--- src/rtl/midi_pkg.sv ---
// Shared types and constants for the MIDI note generator.
// Latency: none (types, constants and a pure function only).
// Backpressure: not applicable.
package midi_pkg;

  localparam logic [3:0] MIDI_NOTE_ON  = 4'h9;
  localparam logic [3:0] MIDI_NOTE_OFF = 4'h8;

  typedef enum logic {
    EV_PRESS   = 1'b0,
    EV_RELEASE = 1'b1
  } midi_ev_t;

  typedef enum logic [1:0] {
    ST_IDLE   = 2'd0,
    ST_STATUS = 2'd1,
    ST_DATA1  = 2'd2,
    ST_DATA2  = 2'd3
  } note_state_t;

  // Status byte: message type in the high nibble, channel in the low nibble.
  function automatic logic [7:0] status_byte(input midi_ev_t ev, input logic [3:0] ch);
    return {(ev == EV_PRESS) ? MIDI_NOTE_ON : MIDI_NOTE_OFF, ch};
  endfunction

endpackage

--- src/rtl/btn_debounce.sv ---
// Two-flop synchronizer followed by a hold-time debouncer producing a clean level.
// Latency: stable_o follows a held input change DEBOUNCE_CNT+1 edges after first sampling it.
// Backpressure: none; free-running, any shorter glitch is discarded.
module btn_debounce #(
  parameter int DEBOUNCE_CNT = 1_000_000
) (
  input  logic clk,
  input  logic rst,
  input  logic btn_i,
  output logic stable_o
);

  // A DEBOUNCE_CNT of 1 still needs a 1-bit counter to stay legal.
  localparam int CW = (DEBOUNCE_CNT > 1) ? $clog2(DEBOUNCE_CNT) : 1;
  localparam logic [CW-1:0] CNT_MAX = CW'(DEBOUNCE_CNT - 1);

  logic          s1_q;
  logic          s2_q;
  logic          stable_q;
  logic [CW-1:0] cnt_q;

  // Bring the asynchronous button into the clock domain.
  always_ff @(posedge clk or negedge rst) begin
    if (!rst) begin
      s1_q <= 1'b0;
      s2_q <= 1'b0;
    end else begin
      s1_q <= btn_i;
      s2_q <= s1_q;
    end
  end

  // Accept a new level only after it has been seen for DEBOUNCE_CNT consecutive cycles.
  always_ff @(posedge clk or negedge rst) begin
    if (!rst) begin
      stable_q <= 1'b0;
      cnt_q    <= '0;
    end else if (s2_q == stable_q) begin
      cnt_q <= '0;
    end else if (cnt_q == CNT_MAX) begin
      stable_q <= s2_q;
      cnt_q    <= '0;
    end else begin
      cnt_q <= cnt_q + CW'(1);
    end
  end

  assign stable_o = stable_q;

endmodule

--- src/rtl/midi_note_gen.sv ---
// Turns debounced button presses/releases into 3-byte MIDI Note On/Off messages.
// Latency: first byte valid DEBOUNCE_CNT+3 edges after the button is first sampled held.
// Backpressure: bytes hold until tx_ready; a 2-entry event queue buffers, extra events set overflow.
module midi_note_gen
  import midi_pkg::*;
#(
  parameter int         DEBOUNCE_CNT = 1_000_000,
  parameter logic [3:0] CHANNEL      = 4'd0,
  parameter logic [7:0] NOTE         = 8'h3C,
  parameter logic [7:0] VELOCITY     = 8'h64
) (
  input  logic       clk,
  input  logic       rst,
  input  logic       btn,
  output logic [7:0] tx_data,
  output logic       tx_valid,
  input  logic       tx_ready,
  output logic       led,
  output logic       overflow
);

  logic        stable;
  logic        stable_q;
  logic        push;
  midi_ev_t    push_ev;
  logic        push_ok;
  logic        pop;
  logic        empty;
  logic        full;
  logic [1:0]  fifo_q;
  logic        wr_ptr_q;
  logic        rd_ptr_q;
  logic [1:0]  cnt_q;
  midi_ev_t    head_ev;
  logic        overflow_q;

  note_state_t state_q;
  midi_ev_t    ev_q;
  logic        tx_valid_q;
  logic [7:0]  tx_data_q;
  logic        led_q;
  logic        hs;

  btn_debounce #(
    .DEBOUNCE_CNT(DEBOUNCE_CNT)
  ) u_debounce (
    .clk     (clk),
    .rst     (rst),
    .btn_i   (btn),
    .stable_o(stable)
  );

  // Delayed copy of the debounced level for edge detection.
  always_ff @(posedge clk or negedge rst) begin
    if (!rst) stable_q <= 1'b0;
    else      stable_q <= stable;
  end

  // A change in the debounced level is an event: rising is PRESS, falling is RELEASE.
  assign push    = stable ^ stable_q;
  assign push_ev = stable ? EV_PRESS : EV_RELEASE;

  assign empty   = (cnt_q == 2'd0);
  assign full    = (cnt_q == 2'd2);
  assign pop     = (state_q == ST_IDLE) && !empty;
  // A simultaneous pop frees a slot, so a push into a full queue still lands.
  assign push_ok = push && (!full || pop);
  assign head_ev = midi_ev_t'(fifo_q[rd_ptr_q]);
  assign hs      = tx_valid_q && tx_ready;

  // Two-entry event queue with a sticky overflow flag for dropped events.
  always_ff @(posedge clk or negedge rst) begin
    if (!rst) begin
      fifo_q     <= 2'b00;
      wr_ptr_q   <= 1'b0;
      rd_ptr_q   <= 1'b0;
      cnt_q      <= 2'd0;
      overflow_q <= 1'b0;
    end else begin
      if (push_ok) begin
        fifo_q[wr_ptr_q] <= push_ev;
        wr_ptr_q         <= ~wr_ptr_q;
      end
      if (pop) rd_ptr_q <= ~rd_ptr_q;
      case ({push_ok, pop})
        2'b10:   cnt_q <= cnt_q + 2'd1;
        2'b01:   cnt_q <= cnt_q - 2'd1;
        default: cnt_q <= cnt_q;
      endcase
      if (push && !push_ok) overflow_q <= 1'b1;
    end
  end

  // Message sequencer: pops one event and emits its three bytes with registered outputs.
  always_ff @(posedge clk or negedge rst) begin
    if (!rst) begin
      state_q    <= ST_IDLE;
      ev_q       <= EV_PRESS;
      tx_valid_q <= 1'b0;
      tx_data_q  <= 8'h00;
      led_q      <= 1'b0;
    end else begin
      case (state_q)
        ST_IDLE: begin
          if (!empty) begin
            state_q    <= ST_STATUS;
            ev_q       <= head_ev;
            tx_valid_q <= 1'b1;
            tx_data_q  <= status_byte(head_ev, CHANNEL);
            led_q      <= 1'b1;
          end
        end
        ST_STATUS: begin
          if (hs) begin
            state_q   <= ST_DATA1;
            tx_data_q <= {1'b0, NOTE[6:0]};
          end
        end
        ST_DATA1: begin
          if (hs) begin
            state_q   <= ST_DATA2;
            tx_data_q <= (ev_q == EV_PRESS) ? {1'b0, VELOCITY[6:0]} : 8'h00;
          end
        end
        ST_DATA2: begin
          if (hs) begin
            state_q    <= ST_IDLE;
            tx_valid_q <= 1'b0;
            tx_data_q  <= 8'h00;
            led_q      <= 1'b0;
          end
        end
        default: begin
          state_q    <= ST_IDLE;
          tx_valid_q <= 1'b0;
          tx_data_q  <= 8'h00;
          led_q      <= 1'b0;
        end
      endcase
    end
  end

  assign tx_data  = tx_data_q;
  assign tx_valid = tx_valid_q;
  assign led      = led_q;
  assign overflow = overflow_q;

endmodule

--- config.mk ---
export PLATFORM = ihp-sg13g2
export DESIGN_NAME = midi_note_gen
export DESIGN_NICKNAME = d
export VERILOG_FILES = /design/src/rtl/midi_pkg.sv /design/src/rtl/btn_debounce.sv /design/src/rtl/midi_note_gen.sv
export SDC_FILE = /design/constraint.sdc
export NUM_CORES = 1
export LEC_CHECK = 0
export BUFFER_PORTS_ARGS = -buffer_cell sg13g2_buf_2
export CORE_MARGIN = 24
export CORE_UTILIZATION = 35
export CTS_CLUSTER_SIZE = 7
export DETAILED_ROUTE_END_ITERATION = 6
export GPL_ROUTABILITY_DRIVEN = 0
export SLEW_MARGIN = 20
export SYNTH_ARGS = -nofsm -noshare
export SYNTH_HDL_FRONTEND = slang
export SYNTH_SLANG_ARGS = --single-unit
--- constraint.sdc ---
create_clock -name clk -period 1.4 [get_ports clk]
set_clock_uncertainty 0.1 [all_clocks]
set_input_delay 0.28 -clock clk [delete_from_list [all_inputs] [get_ports clk]]
set_output_delay 0.28 -clock clk [all_outputs]
set_load 0.1 [all_outputs]
; Word level (Yosys, flattened, before mapping)
; Cells that the tools add are included.
; W data, S select, Z words.
[totals]
wordCells = 78
register_bits = 43
out_inout_bits = 11
in_bits = 4
[classes]
muxes = 24
eq_ne = 12
addsub = 3
n_bitwise = 5
n_reduce_logical = 17
order_cmp = 3
[op_table]
columns = operator, n
row1 = $mux W20, 2
row2 = $mux W8, 4
row3 = $pmux W8 S4, 1
row4 = $add A20 B1 Y20 const B, 1
row5 = $eq A20 B20 Y1 const B, 1
row6 = $eq A2 B2 Y1 const B, 4
row7 = $mux W2, 4
row8 = $ne A2 B2 Y1 const B, 4
row9 = $pmux W2 S4, 1
row10 = $mux W1, 7
row11 = $mux W7, 1
row12 = $logic_and A1 B1 Y1, 5
row13 = $eq A2 B1 Y1 const B, 2
row14 = $logic_not A2 Y1, 2
row15 = $lt A1 B2 Y1 const B, 2
row16 = $not A1 Y1, 4
row17 = $pmux W2 S2, 1
row18 = $reduce_and A2 Y1, 2
row19 = $reduce_and A4 Y1, 1
row20 = $reduce_bool A2 Y1, 2
row21 = $logic_not A1 Y1, 3
row22 = $reduce_and A3 Y1, 1
row23 = $add A2 B1 Y2 const B, 1
row24 = $bwmux W2, 1
row25 = 7 further kinds, 7

; Logic depth before layout (Yosys ltp)
; Gate-level depths: netlist of run 1.
[depth]
depth_word = 7
depth_mapped = 5

; Modules after synthesis
; From an unflattened synthesis of run 1, not the netlist that was laid out.
[unflattened]
cells_unflattened = 192
area_unflattened_um2 = 3621.5
[by_module_without_submodules]
columns = module, n_inst, cells_each, seq_area_each_um2, area_each_um2
row1 = btn_debounce, 1, 117, 1126.7, 2104.7
row2 = midi_note_gen, 1, 75, 832.8, 1516.8

; Worst setup path before layout of run 1
; No wires, ideal clock.
[synth_timing]
kind = flip-flop to output port
startpoint = register, netlist name led
endpoint = output port tx_valid
t_required_ps = 1020
path_stages_with_launch = 2
n_path_buf = 1
path_slack_ps = 131
t_arrival_ps = 889
cell_sequence = dfrbpq_1 -> buf_1
[synth_rtl]
columns = element, line_no
row1 = to (decl), midi_note_gen.sv:16  ; output logic tx_valid,

; Final worst setup path of run 1
[layout_timing]
startpoint = register u_debounce.cnt_q[10]
endpoint = register u_debounce.cnt_q[19]
[layout_via]
elab_chain_len = 3
[layout_rtl]
columns = element, line_no
row1 = from (decl), btn_debounce.sv:20  ; logic [CW-1:0] cnt_q;
row2 = from (signal assigned), btn_debounce.sv:44  ; cnt_q <= cnt_q + CW'(1);
row3 = $add A20 B1 Y20 / $eq A20 B20 Y1 (equally long branches), "btn_debounce.sv:44, btn_debounce.sv:40"
row4 = $mux W20 (*), btn_debounce.sv:40  ; end else if (cnt_q == CNT_MAX) begin
row5 = $mux W20 (*), btn_debounce.sv:38  ; end else if (s2_q == stable_q) begin
; Every way passes the cells marked *; elsewhere a longest branch is shown, timed or not.
; A chain may end at the register's enable or synchronous reset.

==> metrics.cfg, run 1 <==
[timing]
slew-limit-headroom_pct=88.5
hold_viol_final=0
fanout_violations=0
worst_pin_slew_ns=0.288
post-route-period-util_pct=88.8
period_minus_slack_ns=1.24
fmax_mhz=805
rsz0062_at_grt=false
tns_ns=0
setup_viol=0
slew_viol_final=0

[global_route]
grt_max_degree=9
grt-busiest-layer=Metal2
grt_pass1_vias=1273
gr-total-overflow=0
metal2_usage_pct=7.05
metal4_usage_pct=0
grt_util_all_layers_pct=3.19
grt_pass1_wl_um=7610
antenna_found_initial=0
use_metal3_pct=5.82

[flow_run]
cap_violations=0

[power_and_ir_drop]
clkPwrFrac_pct=22.8
combinationalPowerShare_pct=2.3
p_int_w=0.00179
leakage_nw=362
power_frac_seq_pct=74.8
switching_share_pct=13.5
max-vdd-ir-drop_uv=3220
power_density_mw_per_mm2=560
power.switching_w=0.000280

[worst_setup_path]
critPathLaunch=u_debounce.cnt_q[10]$_DFF_PN0_
arrival_ns=1.24
r2r_start=u_debounce.cnt_q[10]$_DFF_PN0_
path_cells=nand4_1 -> nor4_1 -> nand3_1 -> a21oi_1
critPathSlowestCell=nor4_1
required_ns=1.40
startpoint_type=register
crit_type=register to register
endpoint_kind=register
critPathMaxFanout=6
max_stage_delay_ns=0.32

[floorplan]
coreArea_mm2=0.00925
rows=25
dieArea_mm2=0.0214
die_width_um=146
tap_cells=0
top_level_ports=15
start_util_pct=36.5
die_y_um=146

[detailed_routing]
ant_nets=0
wire_per_inst_um=22.8
via_per_inst=6.27
drt_iter0_markers=71
wl_um=4760
vias=1310
drc=0
first_pass_iters=4

[synth]
yosysSeqAreaShare_pct=57.9
synth_cells=178
synth_area_leader_cell=dfrbpq_1
synth_top_area_share_pct=57.9
ys_ff_latch=40
synth_cell_type_count=29
synth_area_per_cell_um2=19.0
synth_ff_type=dfrbpq_1
yosys_warnings=1
synthTopCellsByArea=dfrbpq_1, mux2_1, nor2_1
syn_area_mm2=0.00338

[clock_tree]
cts.sinks=40
cts_buffer_depth=2
h-tree-depth=3
tritoncts=built
path_clk_slew_ns=0.04
cts_resized=0
clockRootBuffer=buf_4
cts_setup_buffers=0
cts_inserted_buffers=9
clk_latency_ns=0.22
hold_buffers=0

[final_layout]
area.growth.synth_to_final_pct=9.60
drive_above_1_share_pct=11.5
final_nets=215
num-fill-cells=564
stdcell_count=209
antenna_cells=0
fin_util_pct=40.1

[placement]
hpwl_um=3600
port-buffer-count=12
place_inst=200

[min_path]
hold_start=btn
min_path_type=input port to register

[status]
outcome=completed

==> power groups by stage <==
stage	clock network [W]	logic, W	registers [W]
floorplan	0	0.0000217	0.00157
global route	0.000538	0.0000539	0.00155
global placement	0	0.0000493	0.00157
finish	0.000474	0.0000484	0.00155
CTS	0.000493	0.0000494	0.00155
detailed placement	0	0.0000492	0.00157
==> cells in the final DEF (no fill, tap or decap), drive strengths merged <==
cell    netlist  layout
xnor2         9       9
nand3         9       9
nor4          4       4
or4           1       1
and3          1       1
a21oi        14      14
nand3b        1       1
nand4         8       8
nor2         18      18
nor3          1       1
a221oi        1       1
dfrbpq       40      40
xor2          7       7
a21o          5       5
buf           7      37
or3           6       6
nor2b         2       2
mux2          9       9
o21ai        11      11
nand2         6       6
or2           1       1
and2          1       1
tielo         1       2
nand2b        2       2
inv          11      11
and4          2       2
==> critical path, delay by kind of cell (launching register included) <==
| family | cells | cell delay (ns) |
|---|---|---|
| and+or+nand+nor | 3 | 0.69 |
| DFF | 1 | 0.24 |
| AOI/OAI and AO/OA | 1 | 0.10 |
==> through the flow <==
stage                     setup slack, ns  instance area (um^2)  hold slack [ns]  power [W]
after detailed placement            0.150                  3580           0.0888    0.00162
after global routing               0.0545                  3710           0.0162    0.00214
after floorplan                     0.131                  3390           0.0836    0.00159
after CTS                           0.149                  3710           0.0308    0.00209
final                               0.157                  3710           0.0432    0.00208
after global placement              0.174                  3580           0.0877    0.00162
==> cells in the mapped netlist (all sizes together), types with 4 or more instances <==
| library cell | n |
|---|---|
| a21o | 5 |
| xor2 | 7 |
| buf | 7 |
| nor2 | 18 |
| o21ai | 11 |
| a21oi | 14 |
| nand2 | 6 |
| xnor2 | 9 |
| or3 | 6 |
| dfrbpq | 40 |
| nand4 | 8 |
| nor4 | 4 |
| mux2 | 9 |
| inv | 11 |
| nand3 | 9 |
==> final cells by class <==
type	instances	area (um^2)	share of cell area (%)
clock buffers	9	131	3.52
multi-input cells	119	1300	35.1
tie cells	2	14.5	0.392
repair buffers	28	241	6.51
flip-flops and latches	40	1960	52.9
inverters	11	59.9	1.62
==> registers in the layout, summed over array words and instances, names as in the netlist <==
| signal | flops |
|---|---|
| u_debounce.cnt_q | 20 |
| tx_data | 5 |
| cnt_q | 2 |
| fifo_q | 2 |
| state_q | 2 |
| ev_q | 1 |
| led | 1 |
| overflow | 1 |
| rd_ptr_q | 1 |
| stable_q | 1 |
| u_debounce.s1_q | 1 |
| u_debounce.s2_q | 1 |
| u_debounce.stable_o | 1 |
| wr_ptr_q | 1 |
==> logic make-up after synthesis <==
family	after synthesis	share of synthesized area [%]
and+or+nand+nor	63	17.8
DFF	40	57.9
AOI/OAI and AO/OA	31	9.01
buffers and inverters	18	3.38
xor gates and xnor gates	16	6.87
muxes	9	4.83
other	1	0.215
==> path summary, 6_finish.rpt <==
| check | depth (start not counted) | slack, ns | end |
|---|---|---|---|
| setup / recovery | 4 | 0.16 | u_debounce.cnt_q[19]$_DFF_PN0_ |
| hold / removal | 1 | 0.04 | u_debounce.s1_q$_DFF_PN0_ |
| setup reg to reg | 4 | 0.16 | u_debounce.cnt_q[19]$_DFF_PN0_ |
| hold reg to reg | 0 | 0.10 | u_debounce.s2_q$_DFF_PN0_ |
| max in group asynchronous | 3 | 0.63 | tx_data[7]$_DFFE_PN0P_ |
| min in group asynchronous | 1 | 0.19 | u_debounce.cnt_q[18]$_DFF_PN0_ |
==> per-layer routing <==
layer	part of all wire (%)	wire, um	up-vias
Metal4	0.63	30	0
Metal2	51	2440	581
Metal3	48	2290	13
Metal5	0	0	-
Metal1	-	-	716
Power figures use the tool's default switching activity.
==> run 2, diff against run 1 <==
--- a/config.mk
+++ b/config.mk
@@ -7,10 +7,12 @@
 export LEC_CHECK = 0
 export BUFFER_PORTS_ARGS = -buffer_cell sg13g2_buf_2
 export CORE_MARGIN = 24
-export CORE_UTILIZATION = 35
+export CORE_UTILIZATION = 24
 export CTS_CLUSTER_SIZE = 7
 export DETAILED_ROUTE_END_ITERATION = 6
 export GPL_ROUTABILITY_DRIVEN = 0
+export GPL_TIMING_DRIVEN = 1
+export RECOVER_POWER = 50
 export SLEW_MARGIN = 20
 export SYNTH_ARGS = -nofsm -noshare
 export SYNTH_HDL_FRONTEND = slang
==> run 2 against run 1 <==
Against the previous run:
- via count decreased by 2.1%
- cell count shrank 0.48%
- hold slack improved by 0.0014 ns
- first-iteration DRC count is 31% lower
- worst setup slack got worse by 0.014 ns
- critical path depth stayed put
- non-clock buffer count shrank 1
- sequential cell count unchanged
- global-route usage decreased by 0.73 points
- critical path type unchanged
- largest cell class unchanged
- largest power group unchanged
- highest routed layer unchanged
==> metrics.cfg, run 2 (synthesized netlist as in run 1, its figures left out) <==
[floorplan]
die_y_um=167  ; +14%
die_width_um=167  ; +14%
rows=30  ; +20%
top_level_ports=15  ; unchanged
dieArea_mm2=0.0278  ; +30%
tap_cells=0  ; unchanged
coreArea_mm2=0.0134  ; +45%
start_util_pct=25.2  ; -11 points

[global_route]
grt_pass1_wl_um=7830  ; +2.8%
grt_util_all_layers_pct=2.46  ; -0.73 points
grt_max_degree=9  ; unchanged
grt_pass1_vias=1349  ; +6.0%
antenna_found_initial=0  ; unchanged
gr-total-overflow=0  ; unchanged

[power_and_ir_drop]
max-vdd-ir-drop_uv=12300  ; +280%
power_density_mw_per_mm2=564  ; +0.78%
leakage_nw=623  ; +72%

[detailed_routing]
wl_um=4830  ; +1.4%
wl_metal4_um=28  ; -6.7%
wire_per_inst_um=23.2  ; +1.9%
wl_metal2_um=2530  ; +3.9%
ant_nets=0  ; unchanged
vias=1282  ; -2.1%
route.metal3.wl_um=2270  ; -1.1%
first_pass_iters=4  ; unchanged
drt_iter0_markers=49  ; -31%
drc=0  ; unchanged
via_per_inst=6.16  ; -1.7%

[timing]
setup_viol=0  ; unchanged
tns_ns=0  ; unchanged
slew_viol_final=0  ; unchanged
hold_viol_final=0  ; unchanged
period_minus_slack_ns=1.26  ; +0.0145 ns
slew-limit-headroom_pct=89.5  ; +0.96 points
fanout_violations=0  ; unchanged
fmax_mhz=796  ; -1.2%
rsz0062_at_grt=false
worst_pin_slew_ns=0.264  ; -0.0242 ns
post-route-period-util_pct=89.8  ; +1.0 points

[final_layout]
largest_reg_flops=20  ; unchanged
final_nets=214  ; -0.47%
final_common_cell=dfrbpq_1
area.growth.synth_to_final_pct=8.85
most-common-layout-cells=dfrbpq_1, nor2_1, buf_1
top_register=u_debounce.cnt_q
antenna_cells=0  ; unchanged
num-fill-cells=904  ; +60%
fin_util_pct=27.4  ; -13 points
drive_above_1_share_pct=10.6  ; -0.91 points

[worst_setup_path]
endpoint_kind=register
critical_path.top_delay_family=simple AND/OR/NAND/NOR gates
required_ns=1.39  ; about the same
startpoint_type=register
path_cells=nand4_1 -> or4_1 -> or3_1 -> a21oi_1
max_stage_delay_ns=0.32  ; about the same
critPathMaxFanout=6  ; unchanged
critPathSlowestCell=or4_1
arrival_ns=1.25  ; about the same
path_buf_inv=0  ; unchanged
crit_type=register to register

[placement]
port-buffer-count=12  ; unchanged
hpwl_um=3580  ; -0.46%

[clock_tree]
h-tree-depth=3  ; unchanged
cts_resized=0  ; unchanged
cts_inserted_buffers=9  ; unchanged
cts_buffer_depth=2  ; unchanged
clk_latency_ns=0.22  ; about the same
cts_setup_buffers=0  ; unchanged
clockRootBuffer=buf_4
cts.sinks=40  ; unchanged
path_clk_slew_ns=0.04  ; about the same
hold_buffers=0  ; unchanged
tritoncts=built

[min_path]
min_path_type=input port to register

[flow_run]
cap_violations=0  ; unchanged

[status]
outcome=completed

## run 2: cell count changes in the layout (fill, tap and decap cells not counted)
cell and delta:
buf_1 +1, buf_2 -1, buf_8 -1
## run 2: worst paths after layout
path,start,endpoint,slack (ns),depth (start not counted)
worst max-delay path,u_debounce.cnt_q[0]$_DFF_PN0_,u_debounce.cnt_q[18]$_DFF_PN0_,0.14,4
worst min-delay path,btn,u_debounce.s1_q$_DFF_PN0_,0.04,1
worst max register to register,u_debounce.cnt_q[0]$_DFF_PN0_,u_debounce.cnt_q[18]$_DFF_PN0_,0.14,4
worst min register to register,u_debounce.s1_q$_DFF_PN0_,u_debounce.s2_q$_DFF_PN0_,0.10,0
max in group asynchronous,rst,u_debounce.cnt_q[12]$_DFF_PN0_,0.63,2
min in group asynchronous,rst,state_q[1]$_DFFE_PN0P_,0.27,1
## run 2: layout make-up
type | instances | area [um^2] | share of cell area [%]
clock buffers | 9 | 131 | 3.55
repair buffers | 27 | 216 | 5.86
inverters | 11 | 59.9 | 1.63
multi-input cells | 119 | 1300 | 35.3
flip-flops and latches | 40 | 1960 | 53.2
tie cells | 2 | 14.5 | 0.394
## run 2: layer usage
| metal | vias to the layer above | global-route usage [%] | share of wire [%] |
|---|---|---|---|
| Metal5 | - | 0 | 0 |
| Metal4 | 0 | 0 | 0.58 |
| Metal3 | 6 | 4.29 | 47 |
| Metal2 | 565 | 5.69 | 52 |
| Metal1 | 711 | - | - |
## run 2: power by group
part | switching [W] | internal [W]
Sequential | 0.00000621 | 0.00155
Clock | 0.000244 | 0.000235
Combinational | 0.0000345 | 0.0000100
Total | 0.000285 | 0.00179
## run 2: metrics by stage
stage / instance area (um^2) / worst slack [ns] / std cells / total power (W) / hold WS (ns)
after global placement: 3550 / 0.182 / 199 / 0.00162 / 0.0874
after detailed placement: 3550 / 0.169 / 199 / 0.00162 / 0.0885
after floorplan: 3390 / 0.131 / 179 / 0.00159 / 0.0836
after CTS: 3680 / 0.152 / 208 / 0.00210 / 0.0295
final: 3680 / 0.143 / 208 / 0.00208 / 0.0446
after global routing: 3680 / 0.0728 / 208 / 0.00214 / 0.0162
